==> src/rtl/pwm_core.sv <==
// PWM generator with prescaler, glitch-free shadowed period/duty, one-shot mode
// and a sticky period-end interrupt.
module pwm_core #(
  parameter int CNT_W = 16
) (
  input  logic             clk,
  input  logic             reset,
  input  logic [7:0]       ctrl,
  input  logic [CNT_W-1:0] divisor,
  input  logic [CNT_W-1:0] period,
  input  logic [CNT_W-1:0] duty_cycle,
  input  logic             irq_ack,
  output logic             pwm_out,
  output logic             irq,
  output logic             running,
  output logic [CNT_W-1:0] cnt_value
);

  typedef enum logic [1:0] {
    IDLE = 2'd0,
    RUN  = 2'd1,
    DONE = 2'd2
  } state_t;

  state_t state, state_next;

  logic [CNT_W-1:0] presc, cnt;
  logic [CNT_W-1:0] div_sh, per_sh, duty_sh;
  logic             oneshot_sh;

  logic enable, out_en, polarity, irq_en, hold;
  logic tick, period_end, load_sh, clear_cnt;
  logic pwm_next;
  logic unused_ctrl;

  assign enable      = ctrl[0];
  assign out_en      = ctrl[1];
  assign polarity    = ctrl[2];
  assign irq_en      = ctrl[4];
  assign hold        = ctrl[6];
  assign unused_ctrl = ^{ctrl[7], ctrl[5]};

  // NOTE: every signal driven here gets a default first so no path can infer a latch.
  always_comb begin
    state_next = state;
    tick       = 1'b0;
    period_end = 1'b0;
    load_sh    = 1'b0;
    clear_cnt  = 1'b0;
    case (state)
      IDLE: begin
        clear_cnt = 1'b1;
        if (enable) begin
          state_next = RUN;
          load_sh    = 1'b1;
        end
      end
      RUN: begin
        if (!enable) begin
          state_next = IDLE;
          clear_cnt  = 1'b1;
        end else if (hold) begin
          // Hold keeps the counters parked at 0 and tracks the CSR inputs live.
          clear_cnt = 1'b1;
          load_sh   = 1'b1;
        end else begin
          tick = (presc == div_sh);
          if (tick && (cnt == per_sh)) begin
            period_end = 1'b1;
            load_sh    = 1'b1;
            if (oneshot_sh) state_next = DONE;
          end
        end
      end
      DONE: begin
        if (!enable) begin
          state_next = IDLE;
          clear_cnt  = 1'b1;
        end
      end
      default: begin
        state_next = IDLE;
        clear_cnt  = 1'b1;
      end
    endcase
  end

  // Output is the inactive level except while actively generating.
  always_comb begin
    pwm_next = polarity;
    if ((state == RUN) && out_en) pwm_next = (cnt < duty_sh) ^ polarity;
  end

  // NOTE: sequential state uses non-blocking assignments so all flops sample pre-edge values.
  always_ff @(posedge clk or posedge reset) begin
    if (reset) begin
      state   <= IDLE;
      running <= 1'b0;
    end else begin
      state   <= state_next;
      running <= (state_next == RUN);
    end
  end

  always_ff @(posedge clk or posedge reset) begin
    if (reset) begin
      presc <= '0;
      cnt   <= '0;
    end else if (clear_cnt) begin
      presc <= '0;
      cnt   <= '0;
    end else if (state == RUN) begin
      presc <= tick ? '0 : presc + CNT_W'(1);
      if (tick) cnt <= period_end ? '0 : cnt + CNT_W'(1);
    end
  end

  // Shadows are few flops and software can read their effect, so they get a defined reset.
  always_ff @(posedge clk or posedge reset) begin
    if (reset) begin
      div_sh     <= '0;
      per_sh     <= '0;
      duty_sh    <= '0;
      oneshot_sh <= 1'b0;
    end else if (load_sh) begin
      div_sh     <= divisor;
      per_sh     <= period;
      duty_sh    <= duty_cycle;
      oneshot_sh <= ctrl[3];
    end
  end

  // A coincident period-end wins over the acknowledge so no event is lost.
  always_ff @(posedge clk or posedge reset) begin
    if (reset) begin
      pwm_out <= 1'b0;
      irq     <= 1'b0;
    end else begin
      pwm_out <= pwm_next;
      if (period_end && irq_en) irq <= 1'b1;
      else if (irq_ack)         irq <= 1'b0;
    end
  end

  assign cnt_value = cnt;

endmodule

==> config.mk <==
export PLATFORM = ihp-sg13g2
export DESIGN_NAME = pwm_core
export DESIGN_NICKNAME = d
export VERILOG_FILES = /design/src/rtl/pwm_core.sv
export SDC_FILE = /design/constraint.sdc
export NUM_CORES = 1
export LEC_CHECK = 0
export ABC_AREA = 0
export BUFFER_PORTS_ARGS = -buffer_cell sg13g2_buf_4
export CORE_UTILIZATION = 45
export CTS_CLUSTER_SIZE = 4
export DETAILED_ROUTE_END_ITERATION = 8
export PLACE_DENSITY = 0.75
export SLEW_MARGIN = 40
export SYNTH_ARGS = -nofsm -noshare
export SYNTH_HDL_FRONTEND = slang
export SYNTH_SLANG_ARGS = --single-unit
export TNS_END_PERCENT = 30
==> constraint.sdc <==
create_clock -name clk -period 3.52 [get_ports clk]
set_input_delay 0.176 -clock clk [delete_from_list [all_inputs] [get_ports clk]]
set_output_delay 0.176 -clock clk [all_outputs]
set_load 0.005 [all_outputs]
# Yosys cells after proc, flatten, opt, wreduce, memory -nomap -nowiden
# Index checks and enable logic that the tools add are counted.
[word_totals] register_bits=86 latch_bits=0 ram_bits=0 romBits=0 in_bits=59 out_inout_bits=19 wordCells=59 n_memories=0
[op_classes] addsub=2 mul=0 div_mod_pow=0 order_cmp=1 n_eq_ne=5 shift=0 n_mux=32 bitwise=1 reduce_logical=8
[op_table] operator="16-bit 2-to-1 mux" count=7
[op_table] operator="16-bit by 1-bit adder with 16-bit output (second input constant)" count=2
[op_table] operator="16-bit equality test" count=2
[op_table] operator="16-bit less-than comparator" count=1
[op_table] operator="1-bit 2-to-1 mux" count=16
[op_table] operator="2-bit 2-to-1 mux" count=6
[op_table] operator="2-bit case mux with 3 select lines" count=1
[op_table] operator="2-bit nonzero test" count=3
[op_table] operator="2-bit by 1-bit equality test with 1-bit output (second input constant)" count=2
[op_table] operator="1-bit case mux with 2 select lines" count=2
[op_table] operator="1-bit logical AND" count=3
[op_table] operator="2-bit equality test (second input constant)" count=1
[op_table] operator="2-bit logical NOT" count=1
[op_table] operator="2-bit AND reduction" count=1
[op_table] operator="1-bit XOR" count=1

# Logic depth before layout (Yosys ltp)
# Gate-level depths: netlist of the first run.
[logic_depth] ltp_word=10 mapped_depth=11 depth_no_buf=10

# Worst setup path after synthesis of the first run
# Ideal clock, no wire load.
[synth_timing] path_kind="reg2reg" start="register state[0]" end="register presc[15]" setup_time_ns=0.122 arrival_ns=1.528 required_time_ns=3.398 setup_slack_ns=1.870 stages_incl_launch_ff=12 path_buffers=1 path_cell_list="dfrbpq_1 > nand3b_1 > and4_1 > buf_2 > nand4_1 > nor2_2 > and4_1 > and3_1 > and2_1 > nand3_1 > xor2_1 > nor2_1"
[synth_via] elab_chain_len=5
[synth_rtl] item="from (decl)" line="25" text="state_t state, state_next;"
[synth_rtl] item="from (signal assigned)" line="100" text="state <= state_next;"
[synth_rtl] item="2-bit by 1-bit equality test with 1-bit output" line="50, 112"
[synth_rtl] item="1-bit 2-to-1 mux" line="50" text="case (state)"
[synth_rtl] item="16-bit 2-to-1 mux" line="113" text="presc <= tick ? '0 : presc + CNT_W'(1);"
[synth_rtl] item="16-bit 2-to-1 mux" line="112" text="end else if (state == RUN) begin"
[synth_rtl] item="16-bit 2-to-1 mux" line="109" text="end else if (clear_cnt) begin"
[synth_rtl] item="to (signal assigned)" line="113"
[synth_rtl] item="to (decl)" line="27" text="logic [CNT_W-1:0] presc, cnt;"
# Several ways; a longest one is shown, not always the timed one. The select of a mux whose other input is x is not followed.
# A chain may end at the register's enable or synchronous reset.

# Worst setup path after layout of the first run
[layout_timing] start="register cnt[3], in the netlist cnt_value[3]" end="register div_sh[15]"
[layout_via] elab_chain_len=6
[layout_rtl] item="from (decl)" line="27"
[layout_rtl] item="from (signal assigned)" line="114" text="if (tick) cnt <= period_end ? '0 : cnt + CNT_W'(1);"
[layout_rtl] item="16-bit equality test" line="68" text="if (tick && (cnt == per_sh)) begin"
[layout_rtl] item="1-bit logical AND" line="68"
[layout_rtl] item="1-bit 2-to-1 mux" line="68"
[layout_rtl] item="1-bit 2-to-1 mux" line="62" text="end else if (hold) begin"
[layout_rtl] item="1-bit 2-to-1 mux" line="59" text="if (!enable) begin"
[layout_rtl] item="1-bit case mux with 2 select lines" line="50"
[layout_rtl] item="to (signal assigned)" line="126" text="div_sh <= divisor;"
[layout_rtl] item="to (decl)" line="28" text="logic [CNT_W-1:0] div_sh, per_sh, duty_sh;"
# Every way passes these cells.

==> metrics.md, run 1 <==
| Metric | Value |
|---|---|
| Largest net degree at the start of global routing | `17` |
| FP Rows | `34` |
| Hold Path End | `irq` |
| Arr. time, crit path | `2460 ps` |
| Worst Hold Launch | `ctrl[4]` |
| Clock root buffer | `buf_4` |
| Core box area | `0.0168 mm^2` |
| DRC errors left | `0` |
| Max H-tree Level | `4` |
| Setup TNS | `0 ps` |
| HPWL after DPL | `10700 um` |
| Antenna cell count | `0` |
| Inserted Clock Buffers | `17` |
| IO Pins | `78` |
| Final hold slack | `24.8 ps` |
| Initial DRC Count | `174` |
| YS warnings | `1` |
| Fill cell count | `883` |
| Placed cell count | `485` |
| Commonest non-fill, non-tap cells in the layout | `dfrbpq_1, buf_4, mux2_1` |
| Fmax | `445 MHz` |
| CTS tree | `done` |
| Unrepaired setup endpoints after global routing | `no` |
| ANT nets after route | `0` |
| Worst Path Max Fanout | `8` |
| DR vias/cell | `5.96` |
| Post-cts sizing count | `0` |
| Post-synthesis sequential area ratio | `53.4%` |
| Initial Util | `46.3%` |
| Total track usage | `6.82%` |
| Maximum vdd drop | `0.00440 V` |
| CTS Sinks | `85` |
| CP Class | `flop to flop` |
| Layout Skew | `7.45 ps` |
| Later-pin clock latency in the skew report | `330 ps` |
| Die Span X | `167 um` |
| Final min period | `2250 ps` |
| RR Startpoint | `cnt_value[3]` |
| Finished Layout Cells | `525` |
| Area Overhead vs Synth | `22.5%` |
| Die ar. | `0.0278 mm^2` |
| GPL Wtd Cong | `0.511` |
| Syn_area_per_cell | `19.2 um^2` |
| Worst slew margin | `83.5%` |
| Max-fanout violation count | `1` |
| Simple-Gate Fraction of Synth Area | `15.2%` |
| Worst Hold Class | `input pin to flop` |
| Vias in the first global route | `3217` |
| Post-synthesis mux area share | `10.2%` |
| Leak | `519 nW` |
| Via Count | `3131` |
| FF-to-FF setup slack | `1270 ps` |
| # setup viols final | `0` |
| CP Capture Type | `flop` |
| XOR/XNOR share of the synthesized area | `12.1%` |
| Cells after synthesis | `405` |
| Status | `finished, violations left` |
| Port buffer count | `75` |
| # Taps | `0` |
| # nets final | `575` |
| Global-route wire length before repair | `21500 um` |
| FF+latch count, synth | `85` |
| Failing checks | `fanout limit` |
| Cell Area, Placed | `0.00890 mm^2` |
| Die Y | `167 um` |
| Final period utilization | `63.9%` |
| GR Overflow Total | `0` |
| Most common cell after layout, fill and taps aside | `dfrbpq_1` |
| Post-DR wirelength/cell | `25.9 um` |
| DRT Pass-1 Iters | `4` |
| Max Slew Vio Count | `0` |
| CTS Buffer Depth | `2` |
| Reg2reg path depth | `8` |
| Final WL | `13600 um` |
| Netlist cell types | `30` |
| Pwr Density | `231 mW/mm^2` |
| Clk slew on worst S/H paths | `40 ps` |
| Initial antenna violation count | `0` |
| Final hold violation count | `0` |
| WHS Path Cells | `3` |
| Largest family of logic cells by synthesized area | `simple AND/OR/NAND/NOR gates` |
| Compound-gate portion of the synthesized area | `5.61%` |
| Crit start category | `flop` |
| Mapped cell area | `0.00779 mm^2` |
| Final Cell Area | `0.00955 mm^2` |
| Proportion of layout cells with a drive suffix above 1 | `18.9%` |
| Worst Tran Pin Value | `413 ps` |
| Worst EP required | `3730 ps` |
| RR Endpoint | `div_sh[15]` |
| Max Cap Viol | `0` |
| Syn Nets | `464` |
-- worst max path at each step --
stage                             start           end  slack [ps]
after CTS                 cnt_value[13]    div_sh[15]        1250
after floorplan                   reset  cnt_value[0]        1660
after global placement    cnt_value[13]    div_sh[12]        1300
final                      cnt_value[3]    div_sh[15]        1270
after global routing       cnt_value[3]    div_sh[15]        1030
after detailed placement   cnt_value[3]    div_sh[15]        1260
-- final cells by class --
cell class	instances	area (um^2)	area share, %
inverters	18	98.0	1.03
repair buffers	113	1470	15.4
flip-flops and latches	85	4160	43.6
clock inverters	11	59.9	0.627
clock buffers	17	392	4.10
multi-input cells	281	3360	35.2
-- flip-flops by register name, summed over array words and instances (netlist names) --
register,cells
oneshot_sh,1
per_sh,16
cnt_value,16
pwm_out,1
presc,16
irq,1
div_sh,16
state,2
duty_sh,16
-- routing by layer --
metal | GRT usage, % | share of wire [%] | wire [um]
Metal2 | 18.5 | 58 | 7870
Metal3 | 9.71 | 40 | 5500
Metal4 | 0.131 | 1.5 | 207
Metal5 | 0 | 0.15 | 21
-- worst max-delay path, cell delays in order (launching register included) --
cell	delay, ps
dfrbpq_1	280
xnor2_1	160
nand4_1	150
nor4_1	220
nand2_1	200
a21oi_1	380
buf_1	290
buf_1	250
mux2_1	210
-- cell families after synthesis --
kind of cell    count (synthesis)
compound gates                 43
xor+xnor                       65
buf+inv                        39
simple gates                  129
flops                          85
mux                            44
-- per-stage QoR --
step                      setup slack, ps  total power [mW]  util [%]
after detailed placement             1260              1.61      52.8
after CTS                            1250              2.21      56.0
after global placement               1300              1.60      52.8
after floorplan                      1660              1.54         -
after global routing                 1030              2.28      56.7
final                                1270              2.20      56.7
-- power breakdown --
part | internal [mW] | total, mW | switching (mW)
sequential | 1.38 | 1.41 | 0.0327
clock | 0.352 | 0.602 | 0.250
combinational | 0.114 | 0.187 | 0.0727
-- cells in the mapped netlist --
cell,count,area share (%)
nand2_1,24,2.2
a21oi_2,1,0.19
nor3_1,3,0.35
nand3b_1,2,0.33
xor2_1,33,6.1
nand3_1,8,0.93
a221oi_1,5,0.93
buf_4,1,0.19
nor2_1,40,3.7
nand2b_1,12,1.4
and2_1,6,0.70
and4_1,4,0.74
a21oi_1,10,1.2
inv_1,18,1.3
dfrbpq_1,85,53
and3_1,5,0.81
nor4_1,2,0.28
buf_2,7,0.81
or2_1,1,0.12
mux2_1,44,10
buf_1,13,1.2
o21ai_1,22,2.6
nor2b_1,7,0.81
nor4_2,4,1.1
nor3_2,1,0.21
nor2_2,1,0.14
xnor2_1,32,6.0
nand4_1,9,1.3
a22oi_1,2,0.28
a21o_1,3,0.49
-- timing repair --
action | CTS | global route
setup buffers | 0 | 0
hold endpoints to repair | 5 | 7
hold buffers | 5 | 7
endpoints found under the setup margin | 0 | 0
(Power assumes the default switching activity.)
==> run 2, diff against run 1 <==
==> constraint.sdc (replaced) <==
create_clock -name clk -period 2.08 [get_ports clk]
set_input_delay 0.104 -clock clk [delete_from_list [all_inputs] [get_ports clk]]
set_output_delay 0.104 -clock clk [all_outputs]
set_load 0.005 [all_outputs]
==> run 2 against run 1 <==
  * The run still ends with fanout limit unresolved
  * Clock-buffer cell count stayed put
  * Register-to-register slack got worse by 1100 ps
  * Clock power up 68%
  * Critical endpoint is now pwm_out
  * Highest routed layer is now Metal4
==> metrics.md, run 2 (synthesis results as in run 1) <==
| Metric | Value |
|---|---|
| Commonest non-fill, non-tap cells in the layout | `dfrbpq_1, buf_4, dlygate4sd3_1` |
| Die Y | `167 um (unchanged)` |
| WHS Path Cells | `3 (unchanged)` |
| Multi-input logic area | `0.00336 mm^2 (+0.11%)` |
| Die Span X | `167 um (unchanged)` |
| # nets final | `625 (+8.7%)` |
| Proportion of layout cells with a drive suffix above 1 | `18.1% (-0.77 points)` |
| Layout Skew | `3.74 ps (-3.71 ps)` |
| DRT Pass-1 Iters | `4 (unchanged)` |
| Hold Path End | `state[0]` |
| Worst path slowest cell | `nor4_1` |
| Clk slew on worst S/H paths | `30 ps (about the same)` |
| IO Pins | `78 (unchanged)` |
| GR Overflow Total | `0 (unchanged)` |
| Clock root buffer | `buf_4` |
| Setup TNS | `0 ps (unchanged)` |
| Vias in the first global route | `3494 (+8.6%)` |
| Antenna cell count | `0 (unchanged)` |
| Max-fanout violation count | `1 (unchanged)` |
| GPL Wtd Cong | `0.500 (-2.1%)` |
| Final min period | `1910 ps (-337 ps)` |
| Status | `finished, violations left` |
| Maximum vdd drop | `0.00319 V (-28%)` |
| Initial Util | `46.3% (unchanged)` |
| DRC errors left | `0 (unchanged)` |
| Worst Path Max Fanout | `6 (-2)` |
| Later-pin clock latency in the skew report | `330 ps (about the same)` |
| Worst EP required | `2280 ps (-1450 ps)` |
| Cell Area, Placed | `0.00900 mm^2 (+1.1%)` |
| Pwr Density | `367 mW/mm^2 (+59%)` |
| CTS Buffer Depth | `2 (unchanged)` |
| Crit start category | `flop` |
| FF-to-FF setup slack | `170 ps (-1100 ps)` |
| CTS tree | `done` |
| Via Count | `3276 (+4.6%)` |
| Leak | `494 nW (-5.0%)` |
| Worst slew margin | `84.3% (+0.76 points)` |
| RR Startpoint | `cnt_value[2]` |
| Final worst setup slack | `169 ps (-1100 ps)` |
| Initial antenna violation count | `0 (unchanged)` |
| Die ar. | `0.0278 mm^2 (unchanged)` |
| DR vias/cell | `5.70 (-4.5%)` |
| PnR Total Power | `3.78 mW (+72%)` |
| # setup viols final | `0 (unchanged)` |
| Max Slew Vio Count | `0 (unchanged)` |
| CP cell instances | `buf_1, nor2b_1, a21o_1, a21oi_1, o21ai_1, nor2_1, a221oi_1, a221oi_1, nor4_1, nor2_1, nand3b_1` |
| Worst Hold Launch | `ctrl[6]` |
| Area Overhead vs Synth | `32.3%` |
| CP Class | `flop to flop` |
| Setup Slack @ Placement | `159 ps (-1100 ps)` |
| Failing checks | `fanout limit` |
| Max H-tree Level | `4 (unchanged)` |
| Largest net degree at the start of global routing | `17 (unchanged)` |
| Final hold violation count | `0 (unchanged)` |
| Worst Tran Pin Value | `394 ps (-19.0 ps)` |
| Port buffer count | `75 (unchanged)` |
| Arr. time, crit path | `2110 ps (-350 ps)` |
| Global-route wire length before repair | `23100 um (+7.0%)` |
| Total track usage | `7.22% (+0.40 points)` |
| CTS Sinks | `85 (unchanged)` |
| Final period utilization | `91.9% (+28 points)` |
| Register Area | `0.00416 mm^2 (unchanged)` |
| RR Endpoint | `pwm_out` |
| Crit path from | `cnt_value[2]` |
| Reg2reg path depth | `11 (+3)` |
| Final Cell Area | `0.0103 mm^2 (+8.0%)` |
| Fmax | `523 MHz (+18%)` |
| Core box area | `0.0168 mm^2 (unchanged)` |
| ANT nets after route | `0 (unchanged)` |
| Inserted Clock Buffers | `17 (unchanged)` |
| Slowest stage delay, CP | `250 ps (-130 ps)` |
| Fill cell count | `814 (-7.8%)` |
| Unrepaired setup endpoints after global routing | `no` |
| Initial DRC Count | `186 (+6.9%)` |
| Worst Hold Class | `input pin to flop` |
| HPWL after DPL | `11100 um (+3.6%)` |
| # Taps | `0 (unchanged)` |
| FP Rows | `34 (unchanged)` |
| Max Cap Viol | `0 (unchanged)` |
| CP Capture Type | `flop` |
| Final WL | `14300 um (+5.3%)` |
| Post-DR wirelength/cell | `24.9 um (-3.8%)` |
| Most common cell after layout, fill and taps aside | `dfrbpq_1` |
[run 2: cell count changes in the layout (fill, tap and decap cells not counted)]
cell	previous run	this run
buf_1	26	32
buf_2	0	2
buf_8	16	18
dlygate4sd3_1	12	52
nand2_1	24	23
nand2_2	0	1
[run 2: metrics by stage]
step | cells | util (%) | hold WS (ps)
after floorplan | 405 | - | 200
after global placement | 494 | 53.4 | 265
after detailed placement | 494 | 53.4 | 269
after CTS | 574 | 61.2 | 8.61
after global routing | 575 | 61.2 | 2.29
final | 575 | 61.2 | 17.6
[run 2: worst max-delay path, delay by kind of cell, from the launching register on]
kind            cells  cell delay (ps)
flops               1              190
simple gates        5              680
compound gates      5              760
buf+inv             1              160
[run 2: timing repair]
action | CTS | global route
setup endpoints to repair | 0 | 3
setup buffers | 0 | 1
resized for setup | 0 | 1
hold endpoints to repair | 51 | 0
hold buffers | 52 | 0
[run 2: where the power goes]
part | switching (mW) | internal (mW)
Clock | 0.419 | 0.595
Combinational | 0.134 | 0.239
Sequential | 0.0566 | 2.34
Total | 0.609 | 3.17
[run 2: worst max path at each step]
stage	slack, ps	end
2_1_floorplan	300	cnt_value[0]
3_3_place_gp	200	div_sh[12]
3_5_place_dp	160	pwm_out
4_1_cts	150	pwm_out
5_1_grt	30	pwm_out
6_report	170	pwm_out
[run 2: metal layers]
layer   vias to the layer above  routed length (um)  GRT usage [%]
Metal1                     1767                   -              -
Metal2                     1460                8570           20.2
Metal3                       49                5520           9.97
Metal4                        0                 234              0
Metal5                        -                   0              0
[run 2: area by class of cell]
cell class / count / area share (%)
clock buffers: 17 / 3.80
clock inverters: 11 / 0.581
inverters: 18 / 0.950
multi-input cells: 281 / 32.6
flip-flops and latches: 85 / 40.4
repair buffers: 163 / 21.7
==> run 3, diff against run 2 <==
--- a/config.mk
+++ b/config.mk
@@ -8,6 +8,7 @@
 export ABC_AREA = 0
 export BUFFER_PORTS_ARGS = -buffer_cell sg13g2_buf_4
 export CORE_UTILIZATION = 45
+export CTS_BUF_LIST = sg13g2_buf_4
 export CTS_CLUSTER_SIZE = 4
 export DETAILED_ROUTE_END_ITERATION = 8
 export PLACE_DENSITY = 0.75
==> run 3 against run 2 <==
  * The flow still finishes with violations (fanout limit)
  * Final cell count down 0.17%
  * Critical path depth unchanged
  * Core utilization down 0.96 points
  * Non-clock buffer count down 1
  * Critical endpoint unchanged
==> metrics.md, run 3 (synthesis results as in run 1) <==
| Metric | Value |
|---|---|
| Via Count | `3268 (-0.24%)` |
| Largest net degree at the start of global routing | `17 (unchanged)` |
| Max Slew Vio Count | `0 (unchanged)` |
| Reg2reg path depth | `11 (unchanged)` |
| Max H-tree Level | `4 (unchanged)` |
| Final WL | `14400 um (+0.44%)` |
| FP Rows | `34 (unchanged)` |
| Layout Skew | `5.11 ps (+1.37 ps)` |
| Die Span X | `167 um (unchanged)` |
| CTS tree | `done` |
| Failing checks | `fanout limit` |
| Vias in the first global route | `3447 (-1.3%)` |
| GPL Wtd Cong | `0.500 (unchanged)` |
| Final hold slack | `46.3 ps (+28.7 ps)` |
| Post-DR wirelength/cell | `25.1 um (+0.61%)` |
| Crit start category | `flop` |
| Fill cell count | `837 (+2.8%)` |
| Initial DRC Count | `205 (+10%)` |
| HPWL after DPL | `11100 um (unchanged)` |
| Setup Slack @ Placement | `159 ps (unchanged)` |
| Worst Tran Pin Value | `400 ps (+5.28 ps)` |
| # Taps | `0 (unchanged)` |
| DRT Pass-1 Iters | `5 (+1)` |
| WHS Path Cells | `3 (unchanged)` |
| Final worst setup slack | `169 ps (-0.436 ps)` |
| Register Area | `0.00416 mm^2 (unchanged)` |
| FF-to-FF setup slack | `170 ps (about the same)` |
| Core box area | `0.0168 mm^2 (unchanged)` |
| ANT nets after route | `0 (unchanged)` |
| Worst EP required | `2250 ps (-30 ps)` |
| Port buffer count | `75 (unchanged)` |
| CTS Buffer Depth | `2 (unchanged)` |
| Maximum vdd drop | `0.00257 V (-19%)` |
| Die Y | `167 um (unchanged)` |
| CTS Sinks | `85 (unchanged)` |
| Arr. time, crit path | `2080 ps (-30 ps)` |
| Max-fanout violation count | `1 (unchanged)` |
| # nets final | `624 (-0.16%)` |
| Global-route wire length before repair | `22800 um (-1.0%)` |
| Initial antenna violation count | `0 (unchanged)` |
| Commonest non-fill, non-tap cells in the layout | `buf_4, dfrbpq_1, dlygate4sd3_1` |
| Unrepaired setup endpoints after global routing | `no` |
| Final min period | `1910 ps (+0.436 ps)` |
| Initial Util | `46.3% (unchanged)` |
| Final hold violation count | `0 (unchanged)` |
| # setup viols final | `0 (unchanged)` |
| GR Overflow Total | `0 (unchanged)` |
| Area Overhead vs Synth | `30.2%` |
| Leak | `495 nW (+0.37%)` |
| Worst Path Max Fanout | `6 (unchanged)` |
| DRC errors left | `0 (unchanged)` |
| Multi-input logic area | `0.00336 mm^2 (unchanged)` |
| Worst slew margin | `84.1% (-0.21 points)` |
| Inserted Clock Buffers | `17 (unchanged)` |
| Setup TNS | `0 ps (unchanged)` |
| Pwr Density | `339 mW/mm^2 (-7.5%)` |
| CP Capture Type | `flop` |
| Clk slew on worst S/H paths | `50 ps (+20 ps)` |
| Most common cell after layout, fill and taps aside | `buf_4` |
| Die ar. | `0.0278 mm^2 (unchanged)` |
| IO Pins | `78 (unchanged)` |
| Worst Hold Launch | `irq_ack` |
| CP Class | `flop to flop` |
| DR vias/cell | `5.69 (about the same)` |
| Worst Hold Class | `input pin to flop` |
| Clock root buffer | `buf_4` |
| Proportion of layout cells with a drive suffix above 1 | `18.1% (+0.032 points)` |
| Max Cap Viol | `0 (unchanged)` |
| Hold Path End | `irq` |
| Total track usage | `7.19% (-0.025 points)` |
| Antenna cell count | `0 (unchanged)` |
| RR Endpoint | `pwm_out` |
| RR Startpoint | `cnt_value[2]` |
| Later-pin clock latency in the skew report | `290 ps (-40 ps)` |
| Fmax | `523 MHz (about the same)` |
| Final period utilization | `91.9% (about the same)` |
| Status | `finished, violations left` |
[run 3: cell count changes in the layout (fill, tap and decap cells not counted), sizes merged]
cell and change:
dlygate4sd3 -1
[run 3: layer usage]
metal / routed length [um] / GRT usage (%) / vias up
Metal5: 0 / 0 / -
Metal4: 273 / 0 / 0
Metal3: 5570 / 10.0 / 40
Metal2: 8530 / 20.0 / 1464
Metal1: - / - / 1764
[run 3: where the power goes]
part / internal (mW) / switching, mW
Combinational: 0.239 / 0.134
Clock: 0.314 / 0.368
Sequential: 2.33 / 0.0569
[run 3: metrics by stage]
stage	util, %	cell area [um^2]	instances	total power, mW
after floorplan	-	7790	405	2.60
after global placement	53.4	9000	494	2.71
after detailed placement	53.4	9000	494	2.73
after CTS	59.4	10000	565	3.45
after global routing	60.3	10200	574	3.57
final	60.3	10200	574	3.44
[run 3: how the worst max path moves through the flow]
stage / end / startpoint / slack [ps]
after floorplan: cnt_value[0] / reset / 300
after global placement: div_sh[12] / cnt_value[2] / 200
after detailed placement: pwm_out / cnt_value[1] / 160
after CTS: pwm_out / cnt_value[1] / 150
after global routing: duty_sh[6] / cnt_value[2] / 30
final: pwm_out / cnt_value[2] / 170
[run 3: final cells by class]
class                           instances  area share, %
Sequential cell                        85           41.0
Clock buffer                           17           2.43
Timing Repair Buffer                  162           21.9
Multi-Input combinational cell        281           33.1
Clock inverter                         11          0.590
Inverter                               18          0.965
[run 3: repair_timing]
action                                  CTS  global route
gates resized for setup                   0             1
setup buffers                             0             1
hold buffers                             43             8
hold endpoints to repair                 43             8
endpoints found under the setup margin    0             3
[run 3: worst max-delay path: stages (launching register included)]
cell and delay [ps]:
dfrbpq_1 200, buf_1 160, nor2b_1 150, a21o_1 140, a21oi_1 60, o21ai_1 180, nor2_1 80, a221oi_1 240
a221oi_1 140, nor4_1 250, nor2_1 90, nand3b_1 110
